### config.mk
export PLATFORM = ihp-sg13g2
export DESIGN_NAME = bcd_countdown
export DESIGN_NICKNAME = d
export VERILOG_FILES = /design/src/rtl/bcd_pkg.sv /design/src/rtl/bcd_countdown_mod_m_tick.sv /design/src/rtl/bcd_countdown.sv
export SDC_FILE = /design/constraint.sdc
export NUM_CORES = 1
export LEC_CHECK = 0
export CAP_MARGIN = 40
export CORE_ASPECT_RATIO = 0.75
export CORE_MARGIN = 24
export CORE_UTILIZATION = 40
export CTS_BUF_LIST = sg13g2_buf_4 sg13g2_buf_8 sg13g2_buf_16
export DETAILED_ROUTE_END_ITERATION = 12
export DONT_BUFFER_PORTS = 1
export SLEW_MARGIN = 20
export SYNTH_ARGS = -nofsm -noshare
export SYNTH_HDL_FRONTEND = slang
export SYNTH_SLANG_ARGS = --single-unit
export TNS_END_PERCENT = 1
### constraint.sdc
create_clock -name clk -period 2.43 [get_ports clk]
set_input_delay 0.243 -clock clk [delete_from_list [all_inputs] [get_ports clk]]
set_output_delay 0.243 -clock clk [all_outputs]
set_load 0.02 [all_outputs]
### src/rtl/bcd_pkg.sv
// Shared BCD types, digit constants and countdown FSM state encoding.
package bcd_pkg;

  typedef logic [3:0] bcd_digit_t;

  localparam bcd_digit_t BCD_MAX_DIGIT  = 4'd9;
  localparam bcd_digit_t BCD_ZERO_DIGIT = 4'd0;

  typedef enum logic [1:0] {
    IDLE = 2'd0,
    RUN  = 2'd1,
    DONE = 2'd2
  } cd_state_t;

  function automatic bcd_digit_t bcd_clamp(input bcd_digit_t d);
    return (d > BCD_MAX_DIGIT) ? BCD_MAX_DIGIT : d;
  endfunction

endpackage

### src/rtl/bcd_countdown_mod_m_tick.sv
// Free-running modulo-M counter with synchronous clear and enable;
// tick is high for one cycle while the enabled count sits at M-1.
module mod_m_tick #(
  parameter int unsigned M = 4
) (
  input  logic clk,
  input  logic reset,
  input  logic clr,
  input  logic en,
  output logic tick
);

  localparam int unsigned W = (M > 2) ? $clog2(M) : 1;
  localparam logic [W-1:0] LAST = W'(M - 1);

  logic [W-1:0] cnt;

  always_ff @(posedge clk or posedge reset) begin
    if (reset) begin
      cnt <= '0;
    end else if (clr) begin
      cnt <= '0;
    end else if (en) begin
      cnt <= (cnt == LAST) ? '0 : cnt + W'(1);
    end
  end

  assign tick = en && (cnt == LAST);

endmodule

### src/rtl/bcd_countdown.sv
// Loadable N-digit BCD countdown timer with run/stop control and done pulse.
// Optional auto-reload on completion: define BCD_COUNTDOWN_AUTORELOAD_EN.
module bcd_countdown
  import bcd_pkg::*;
#(
  parameter int unsigned DIGITS   = 3,
  parameter int unsigned TICK_DIV = 100_000_000
) (
  input  logic                  clk,
  input  logic                  reset,
  input  logic                  start,
  input  logic                  stop,
  input  logic [4*DIGITS-1:0]   load_val,
  output logic [4*DIGITS-1:0]   bcd_out,
  output logic                  busy,
  output logic                  zero,
  output logic                  done_tick
);

  localparam int unsigned W = 4 * DIGITS;

  cd_state_t      state;
  logic [W-1:0]   count;
  logic [W-1:0]   reload_val;
  logic [W-1:0]   load_clamped;
  logic [W-1:0]   dec_val;
  logic [DIGITS:0] borrow;
  logic           tick;
  logic           load_zero;
  logic           dec_zero;
  logic           dn_reload;

  assign borrow[0] = 1'b1;

  // Per-digit clamp of the load value and ripple-borrow decrement of the count.
  genvar g;
  generate
    for (g = 0; g < DIGITS; g++) begin : g_digit
      bcd_digit_t cur;
      assign cur                    = count[4*g +: 4];
      assign load_clamped[4*g +: 4] = bcd_clamp(load_val[4*g +: 4]);
      assign borrow[g+1]            = borrow[g] && (cur == BCD_ZERO_DIGIT);
      assign dec_val[4*g +: 4]      = !borrow[g] ? cur :
                                      (cur == BCD_ZERO_DIGIT) ? BCD_MAX_DIGIT :
                                      cur - 4'd1;
    end
  endgenerate

  assign load_zero = (load_clamped == '0);
  assign dec_zero  = (dec_val == '0);

`ifdef BCD_COUNTDOWN_AUTORELOAD_EN
  assign dn_reload = (state == DONE) && (reload_val != '0);
`else
  assign dn_reload = 1'b0;
`endif

  mod_m_tick #(
    .M (TICK_DIV)
  ) u_prescaler (
    .clk   (clk),
    .reset (reset),
    .clr   (start | dn_reload),
    .en    (busy),
    .tick  (tick)
  );

  always_ff @(posedge clk or posedge reset) begin
    if (reset) begin
      state      <= IDLE;
      count      <= '0;
      reload_val <= '0;
    end else begin
      case (state)
        IDLE: begin
          if (start && !stop) begin
            count      <= load_clamped;
            reload_val <= load_clamped;
            state      <= load_zero ? DONE : RUN;
          end
        end
        RUN: begin
          // stop has priority over both a reload and a coincident tick
          if (stop) begin
            state <= IDLE;
          end else if (start) begin
            count      <= load_clamped;
            reload_val <= load_clamped;
            state      <= load_zero ? DONE : RUN;
          end else if (tick) begin
            count <= dec_val;
            if (dec_zero) state <= DONE;
          end
        end
        DONE: begin
          if (dn_reload) begin
            count <= reload_val;
            state <= RUN;
          end else begin
            state <= IDLE;
          end
        end
        default: state <= IDLE;
      endcase
    end
  end

  assign bcd_out   = count;
  assign busy      = (state == RUN);
  assign done_tick = (state == DONE);
  assign zero      = (count == '0);

endmodule

==> results of run 1 <==
==> per-stage QoR <==
stage               total power, uW  instance area, um^2  instances
floorplan                      1140                 4680        314
global placement               1180                 4710        318
detailed placement             1180                 4710        318
CTS                            1490                 4880        334
global route                   1540                 4880        334
finish                         1480                 4880        334
==> cell families after synthesis <==
group / count (synthesis) / synth area share [%]
buffers and inverters: 30 / 4.11
AOI/OAI and AO/OA: 60 / 13.0
DFF: 41 / 42.9
xor gates and xnor gates: 16 / 4.96
muxes: 4 / 1.55
and+or+nand+nor: 163 / 33.5
==> final cells by class <==
| type | count | area (um^2) |
|---|---|---|
| fillers | 714 | 6440 |
| inverters | 15 | 81.6 |
| multi-input cells | 243 | 2480 |
| clock buffers | 9 | 131 |
| repair buffers | 19 | 138 |
| flip-flops and latches | 41 | 2010 |
| clock inverters | 7 | 38.1 |
==> per-layer routing <==
layer	vias to the layer above	part of all wire, %
Metal1	1190	-
Metal2	1087	50
Metal3	65	47
Metal4	0	3.3
Metal5	-	0
==> flip-flops by register name, indices dropped and copies added, names as in the netlist <==
register and flops:
state 2, bcd_out 12, u_prescaler.cnt 27
==> worst max-delay path: cells and delay by family (launching register included) <==
kind / cells / cell delay [ps]
flip-flops: 1 / 270
AND/OR/NAND/NOR: 3 / 940
==> power groups by stage <==
stage	clock network [uW]	registers [uW]	logic, uW
final	305	1030	144
after detailed placement	0	1040	138
after global routing	342	1040	157
after floorplan	0	1020	116
after CTS	314	1030	141
after global placement	0	1040	140
==> path summary, 6_finish.rpt <==
| kind | to | slack [ps] | depth (start not counted) |
|---|---|---|---|
| worst max-delay path | zero | 740 | 3 |
| worst min-delay path | u_prescaler.cnt[17] | 70 | 1 |
| worst max register to register | bcd_out[0] | 790 | 7 |
| worst min register to register | state[1] | 310 | 1 |
| max in group asynchronous | bcd_out[8] | 1610 | 3 |
| min in group asynchronous | u_prescaler.cnt[18] | 330 | 1 |
==> cell usage in the layout, fill, tap and decap left out <==
cell type	instances
dfrbpq_1	41
nor2_1	29
o21ai_1	29
nand2_1	23
inv_1	22
nand3_1	20
buf_1	19
nor4_1	15
nor3_1	12
a21oi_1	11
nand2b_1	10
nor2b_1	10
xnor2_1	10
nand4_1	9
a22oi_1	9
buf_4	9
a21o_1	7
or4_1	6
xor2_1	6
or2_1	5
or3_1	5
and2_1	4
mux2_1	4
a221oi_1	4
nand3b_1	4
and4_1	3
and3_1	2
nor4_2	2
and4_2	1
or4_2	1
nor3_2	1
or3_2	1
==> flow_metrics.py, run 1 <==
metrics = {
    "hold_path": {
        "worstHoldStart": "start",
        "hold_path_class": "input pin to flip-flop",
    },
    "synth": {
        "synth_fp_nets": 330,
        "synthesis.instances": 314,
        "synth_area_um2": 4680,
        "netlist.top_cell.by_area": "dfrbpq_1",
        "syn_area_per_cell_um2": 14.9,
        "yosysTopAreaCellShare_pct": 42.9,
        "yosys_warnings": 1,
        "synth_seq_cells": 41,
        "ys_seq_area_share_pct": 42.9,
        "synth_flop_cell": "dfrbpq_1",
        "synthTopCellsByArea": "dfrbpq_1 43%, o21ai_1 5.6%, nor2_1 4.5%, nand3_1 3.9%, nand2_1 3.6%",
        "synthDistinctLibCells": 32,
        "synth_commonest_cells": "41 x dfrbpq_1, 29 x nor2_1, 29 x o21ai_1",
        "yosysMostFrequentCell": "dfrbpq_1",
    },
    "power": {
        "power_frac_clock_pct": 20.6,
        "sw_frac_of_total_pct": 21.3,
        "p_comb_share_pct": 9.7,
        "p_sw_uw": 316,
        "internal_power_uw": 1160,
        "ir_drop_v": 0.00489,
        "pwr-share-seq_pct": 69.7,
        "power_density_nw_per_um2": 303,
        "p_leak_uw": 0.415,
    },
    "setup_path": {
        "arrival_ps": 1450,
        "cp.required_ps": 2190,
        "slowest_delay_ps": 350,
        "setup.worst_path.start": "bcd_out[3]",
        "endpoint_kind": "output pin",
        "reg2reg_from": "state[1]",
        "crit_fanout": 7,
        "worstPathCellList": "or4_1 -> nor4_1 -> nor2b_1",
        "slowest_stage": "or4_1",
        "start_kind": "flip-flop",
        "crit_type": "flip-flop to output pin",
    },
    "grt": {
        "grtUsagemetal4_pct": 0,
        "gr-total-overflow": 0,
        "grt_max_degree": 33,
        "grtUsagemetal2_pct": 12.3,
        "antenna_found_initial": 0,
        "grt_usage_pct": 5.12,
        "grt_busiest_layer": "Metal2",
        "grt_pass1_vias": 2291,
        "grtUsagemetal3_pct": 8.66,
        "grt_first_pass_wirelength_mm": 14.6,
    },
    "die": {
        "fp.dieH_um": 142,
        "die_w_um": 173,
        "core_um2": 11300,
        "pin_count": 31,
        "die_area_um2": 24500,
        "initial_core_util_pct": 41.4,
        "nWellTaps": 0,
        "fp-row-count": 24,
    },
    "placement": {
        "post-dp-hpwl_mm": 7.24,
        "place_ws_ps": 811,
        "gp_congestion": 0.458,
        "portBuffers": 0,
    },
    "final_layout": {
        "syn_to_final_growth_pct": 4.18,
        "utilization_pct": 43.1,
        "final_nets": 345,
        "drive_gt1_share_pct": 4.49,
        "antenna_cells": 0,
    },
    "drt": {
        "via_per_inst": 7.01,
        "route.detailed.wl_per_inst_um": 28.2,
        "routed_wl_mm": 9.42,
        "drtIter0Drc": 213,
        "vias": 2342,
        "metal3_length_mm": 4.44,
        "drc": 0,
        "metal2Wirelength_mm": 4.66,
        "drtPass1Iterations": 4,
        "wl_metal4_um": 315,
        "ant_nets": 0,
    },
    "timing": {
        "layout_setup_ws_ps": 741,
        "drv_fanout": 0,
        "whs_ps": 68.0,
        "relSlewSlack_pct": 84.0,
        "setup_viol": 0,
        "fin_skew_ps": 5.95,
        "fin_crit_ps": 1690,
        "final.setup.tns_ps": 0,
        "fmax_ghz": 0.592,
        "rsz0062_at_grt": "no",
        "finalHoldViolCount": 0,
        "finalCritPeriodShare_pct": 69.5,
        "maxSlewViolCount": 0,
        "tightest_slew_ps": 401,
    },
    "clocking": {
        "cts_sinks": 41,
        "worstSkewPairLatency_ps": 230,
        "root_buffer": "buf_4",
        "cts_buffers": 9,
        "post-cts-setup-buffers": 0,
        "cts_tree": "done",
        "cts_hold_buf": 0,
        "htreeDepth": 3,
        "cts_resized": 0,
        "cts.clk_slew.worst_paths_ps": 50,
        "cts_max_path_buffers": 2,
    },
    "job": {
        "cap_viol_max_count": 0,
    },
    "outcome": {
        "outcome": "finished, final reports clean",
    },
}
No activity file was read; power rests on OpenSTA's default activity.
==> run 2: changes to the inputs <==
- ABC_AREA: not set -> 1
- clock period: 2.43 -> 1.65 ns (I/O delays scaled with it)
==> flow_metrics.py, run 2 <==
metrics = {
    "die": {
        "nWellTaps": 0,
        "initial_core_util_pct": 42.0,
        "fp-row-count": 23,
        "pin_count": 31,
        "die_area_um2": 23600,
        "die_w_um": 170,
        "core_um2": 10600,
        "fp.dieH_um": 139,
    },
    "final_layout": {
        "fin_area_um2": 4920,
        "final_nets": 400,
        "drive_gt1_share_pct": 10.5,
        "largest_reg_flops": 27,
        "largest-register": "u_prescaler.cnt",
        "antenna_cells": 0,
        "final_cell_mix": "64 x inv_1, 55 x nand2_1, 39 x nor2_1",
        "syn_to_final_growth_pct": 11.1,
        "mostFrequentLayoutCell": "inv_1",
    },
    "drt": {
        "drc": 0,
        "metal2Wirelength_mm": 4.49,
        "wl_metal4_um": 223,
        "vias": 2271,
        "metal3_length_mm": 3.91,
        "via_per_inst": 5.84,
        "routed_wl_mm": 8.62,
        "drtPass1Iterations": 4,
        "ant_nets": 0,
        "top_layer_used": "Metal4",
        "drtIter0Drc": 119,
        "route.detailed.wl_per_inst_um": 22.2,
    },
    "grt": {
        "grt_first_pass_wirelength_mm": 13.5,
        "antenna_found_initial": 0,
        "grt_pass1_vias": 2228,
        "gr-total-overflow": 0,
        "grt_usage_pct": 5.05,
        "grt_max_degree": 10,
    },
    "power": {
        "ir_drop_v": 0.00800,
        "total_power_uw": 2940,
        "power_density_nw_per_um2": 598,
        "p_leak_uw": 0.363,
    },
    "setup_path": {
        "r2r.worst_path.cells": 11,
        "cp.required_ps": 1770,
        "crit_type": "flip-flop to flip-flop",
        "rrSetupSlack_ps": 70,
        "arrival_ps": 1700,
        "start_kind": "flip-flop",
        "crit_fanout": 6,
        "endpoint_kind": "flip-flop",
    },
    "job": {
        "cap_viol_max_count": 0,
    },
    "placement": {
        "portBuffers": 0,
        "gp_congestion": 0.459,
        "dpl_cell_area_um2": 4570,
        "post-dp-hpwl_mm": 6.55,
    },
    "timing": {
        "finalCritPeriodShare_pct": 95.8,
        "maxSlewViolCount": 0,
        "relSlewSlack_pct": 90.2,
        "fmax_ghz": 0.632,
        "fin_crit_ps": 1580,
        "finalHoldViolCount": 0,
        "setup_viol": 0,
        "final.setup.tns_ps": 0,
        "tightest_slew_ps": 247,
        "fin_skew_ps": 5.64,
        "drv_fanout": 0,
        "rsz0062_at_grt": "yes",
    },
    "synth": {
        "yosys_warnings": 1,
        "synthesis.instances": 338,
        "synthDistinctLibCells": 26,
        "synth_area_um2": 4430,
        "synthTopCellsByArea": "dfrbpq_1 45%, nand2_1 9.3%, inv_1 7.4%, nor2_1 6.6%, o21ai_1 6.1%",
        "syn_area_per_cell_um2": 13.1,
        "synth_fp_nets": 354,
        "synthSimpleGateAreaFrac_pct": 31.5,
        "ys_seq_area_share_pct": 45.3,
        "yosysTopAreaCellShare_pct": 45.3,
        "synth-xor-area-share_pct": 0.655,
        "synthMuxAreaShare_pct": 0.410,
        "synth-compound-area-share_pct": 13.9,
        "synth_seq_cells": 41,
        "netlist.top_cell.by_area": "dfrbpq_1",
        "synth_commonest_cells": "60 x inv_1, 57 x nand2_1, 41 x dfrbpq_1",
        "yosysMostFrequentCell": "inv_1",
        "synth_comb_area_leader": "simple AND/OR/NAND/NOR gates",
        "synth_flop_cell": "dfrbpq_1",
    },
    "clocking": {
        "cts_buffers": 9,
        "cts_tree": "done",
        "cts_sinks": 41,
        "htreeDepth": 3,
        "worstSkewPairLatency_ps": 230,
        "cts_max_path_buffers": 2,
        "root_buffer": "buf_4",
        "cts.clk_slew.worst_paths_ps": 40,
    },
    "outcome": {
        "outcome": "finished, final reports clean",
    },
    "hold_path": {
        "hold_path_class": "input pin to flip-flop",
        "hold_depth": 2,
    },
}
## run 2: path summary, 6_finish.rpt
kind / to / startpoint
worst max-delay path: u_prescaler.cnt[24] / u_prescaler.cnt[3]
worst min-delay path: u_prescaler.cnt[3] / start
worst max register to register: u_prescaler.cnt[24] / u_prescaler.cnt[3]
worst min register to register: u_prescaler.cnt[4] / u_prescaler.cnt[4]
max in group asynchronous: u_prescaler.cnt[17] / reset
min in group asynchronous: u_prescaler.cnt[6] / reset
## run 2: critical path: stages (launching register included)
cell	delay [ps]
dfrbpq_1	190
nand2_2	70
nor3_2	150
nand3_1	180
nor3_2	150
nand4_1	130
buf_2	110
nor3_2	160
nand3_1	140
nor2_1	80
nor2_1	50
a21oi_2	50
## run 2: metal layers
| layer | vias to the layer above | track usage [%] |
|---|---|---|
| Metal1 | 1223 | - |
| Metal2 | 1003 | 11.9 |
| Metal3 | 45 | 8.64 |
| Metal4 | 0 | 0 |
| Metal5 | - | 0 |
## run 2: final cells by class
class,count,area [um^2]
Inverter,60,332
Clock buffer,9,131
Fill cell,673,5640
Clock inverter,7,38.1
Sequential cell,41,2010
Multi-Input combinational cell,232,2080
Timing Repair Buffer,40,330
## run 2: kinds of logic after synthesis
group / count (synthesis)
AND/OR/NAND/NOR: 165
flip-flops: 41
buffers and inverters: 65
multiplexers: 1
XOR/XNOR: 2
AO/OA/AOI/OAI: 64
## run 2: stage by stage
step	hold WS, ps	setup WS (ps)	cells	utilization (%)
global route	38.8	-45.0	389	46.6
detailed placement	238	75.1	356	43.3
finish	56.6	68.8	389	46.6
global placement	238	88.9	356	43.3
floorplan	264	202	338	-
CTS	55.3	9.64	375	45.2
## run 2: where the power goes
group / internal [uW] / switching [uW] / total [uW]
combinational: 245 / 502 / 747
clock: 213 / 237 / 451
sequential: 1590 / 154 / 1750
## run 2: what timing repair did
item | in CTS | in global routing
pin swaps | 2 | 10
gates resized for setup | 1 | 11
endpoints found under the hold margin | 7 | 0
hold buffers | 2 | 0
setup buffers | 1 | 14
endpoints found under the setup margin | 1 | 22
==> run 3: changes to the inputs <==
- CELL_PAD_IN_SITES_DETAIL_PLACEMENT: not set -> 1
- CELL_PAD_IN_SITES_GLOBAL_PLACEMENT: not set -> 2
- CORE_UTILIZATION: 40 -> 39
- PLACE_DENSITY_LB_ADDON: not set -> 0.1
==> flow_metrics.py, run 3 (synthesis results as in run 2) <==
metrics = {
    "outcome": {
        "outcome": "finished, final reports clean",
    },
    "grt": {
        "grt_usage_pct": 5.61,
        "grt_max_degree": 10,
        "grt_first_pass_wirelength_mm": 15.3,
        "grt_pass1_vias": 2499,
        "antenna_found_initial": 0,
        "gr-total-overflow": 0,
    },
    "die": {
        "nWellTaps": 0,
        "fp-row-count": 23,
        "die_w_um": 171,
        "pin_count": 31,
        "core_um2": 10700,
        "die_area_um2": 24000,
        "fp.dieH_um": 140,
        "initial_core_util_pct": 41.5,
    },
    "timing": {
        "finalCritPeriodShare_pct": 95.6,
        "relSlewSlack_pct": 89.5,
        "tightest_slew_ps": 264,
        "setup_viol": 0,
        "finalHoldViolCount": 0,
        "final.setup.tns_ps": 0,
        "drv_fanout": 0,
        "fin_crit_ps": 1580,
        "fin_skew_ps": 8.95,
        "rsz0062_at_grt": "yes",
        "fmax_ghz": 0.634,
        "maxSlewViolCount": 0,
    },
    "placement": {
        "gp_congestion": 0.459,
        "dp.cells": 361,
        "dpl_cell_area_um2": 4610,
        "post-dp-hpwl_mm": 7.48,
        "portBuffers": 0,
    },
    "drt": {
        "metal2Wirelength_mm": 4.74,
        "route.detailed.wl_per_inst_um": 24.3,
        "wl_metal4_um": 6,
        "drtPass1Iterations": 4,
        "via_per_inst": 5.85,
        "vias": 2315,
        "metal3_length_mm": 4.88,
        "drc": 0,
        "routed_wl_mm": 9.63,
        "ant_nets": 0,
        "drtIter0Drc": 108,
    },
    "clocking": {
        "cts.clk_slew.worst_paths_ps": 50,
        "root_buffer": "buf_4",
        "cts_tree": "done",
        "worstSkewPairLatency_ps": 230,
        "htreeDepth": 3,
        "cts_max_path_buffers": 2,
        "cts_sinks": 41,
        "cts_buffers": 9,
    },
    "final_layout": {
        "syn_to_final_growth_pct": 12.6,
        "largest-register": "u_prescaler.cnt",
        "mostFrequentLayoutCell": "inv_1",
        "final_cell_mix": "66 x inv_1, 53 x nand2_1, 39 x nor2_1, 39 x buf_1, 36 x dfrbpq_1",
        "nFillCells": 811,
        "fin_cells": 396,
        "final_nets": 407,
        "largest_reg_flops": 27,
        "utilization_pct": 46.7,
        "fin_area_um2": 4990,
        "drive_gt1_share_pct": 11.4,
        "antenna_cells": 0,
    },
    "setup_path": {
        "r2r.worst_path.cells": 11,
        "start_kind": "flip-flop",
        "crit_fanout": 5,
        "crit_type": "flip-flop to flip-flop",
        "r2r-end": "u_prescaler.cnt[20]",
        "cp.required_ps": 1760,
        "endpoint_kind": "flip-flop",
        "reg2reg_from": "u_prescaler.cnt[0]",
        "arrival_ps": 1680,
        "rrSetupSlack_ps": 70,
        "setup.worst_path.end": "u_prescaler.cnt[20]",
        "setup.worst_path.start": "u_prescaler.cnt[0]",
    },
    "power": {
        "power_density_nw_per_um2": 601,
        "ir_drop_v": 0.0114,
        "p_leak_uw": 0.329,
        "total_power_uw": 3000,
    },
    "job": {
        "cap_viol_max_count": 0,
    },
    "hold_path": {
        "hold_path_class": "input pin to flip-flop",
    },
}
==> run 3: changes by cell type in the layout (fill, tap and decap cells not counted), sizes merged <==
| cell | previous run | this run |
|---|---|---|
| buf | 47 | 55 |
| dlygate4sd3 | 2 | 1 |
==> run 3: where the power goes <==
part           internal (uW)  switching (uW)
registers               1590             155
logic                    261             522
clock network            213             252
==> run 3: metal layers <==
| layer | global-route usage, % | part of all wire [%] |
|---|---|---|
| Metal2 | 11.9 | 49 |
| Metal3 | 10.6 | 51 |
| Metal4 | 0 | 0.062 |
| Metal5 | 0 | 0 |
==> run 3: area by class of cell <==
cell class	instances	area, um^2	area share, %
sequential	41	2020	40.4
multi-input combinational	232	2100	42.0
timing repair buffer	47	379	7.60
inverter	60	328	6.58
clock buffer	9	131	2.62
clock inverter	7	38.1	0.764
==> run 3: how the worst min path moves through the flow <==
| stage | from | end | slack [ps] | cells after the start |
|---|---|---|---|---|
| floorplan | u_prescaler.cnt[4] | u_prescaler.cnt[4] | 260 | 2 |
| global placement | start | u_prescaler.cnt[7] | 230 | 1 |
| detailed placement | start | u_prescaler.cnt[17] | 230 | 1 |
| CTS | start | u_prescaler.cnt[3] | 50 | 2 |
| global route | start | u_prescaler.cnt[3] | 40 | 2 |
| finish | start | u_prescaler.cnt[3] | 60 | 2 |
==> run 3: critical path, cell delays in order (launching register included) <==
cell      delay, ps
dfrbpq_2        200
nand2_2          60
nor3_2          150
nand3_1         180
nor3_2          150
nand4_1         140
buf_4           110
nor3_2          150
buf_1           120
buf_1            70
a21oi_1          60
nor2_1           60
==> run 3: through the flow <==
step	worst slack, ps	hold slack (ps)
after global placement	117	233
after detailed placement	43.2	235
after CTS	8.85	54.8
final	72.0	58.1
after global routing	-71.3	40.2
after floorplan	202	264
==> run 3: what timing repair did <==
item | CTS | global route
gates cloned | 0 | 0
pin swaps | 1 | 10
gates resized for setup | 3 | 11
hold endpoints to repair | 9 | 0
endpoints found under the setup margin | 1 | 12
setup buffers | 0 | 17
hold buffers | 1 | 0
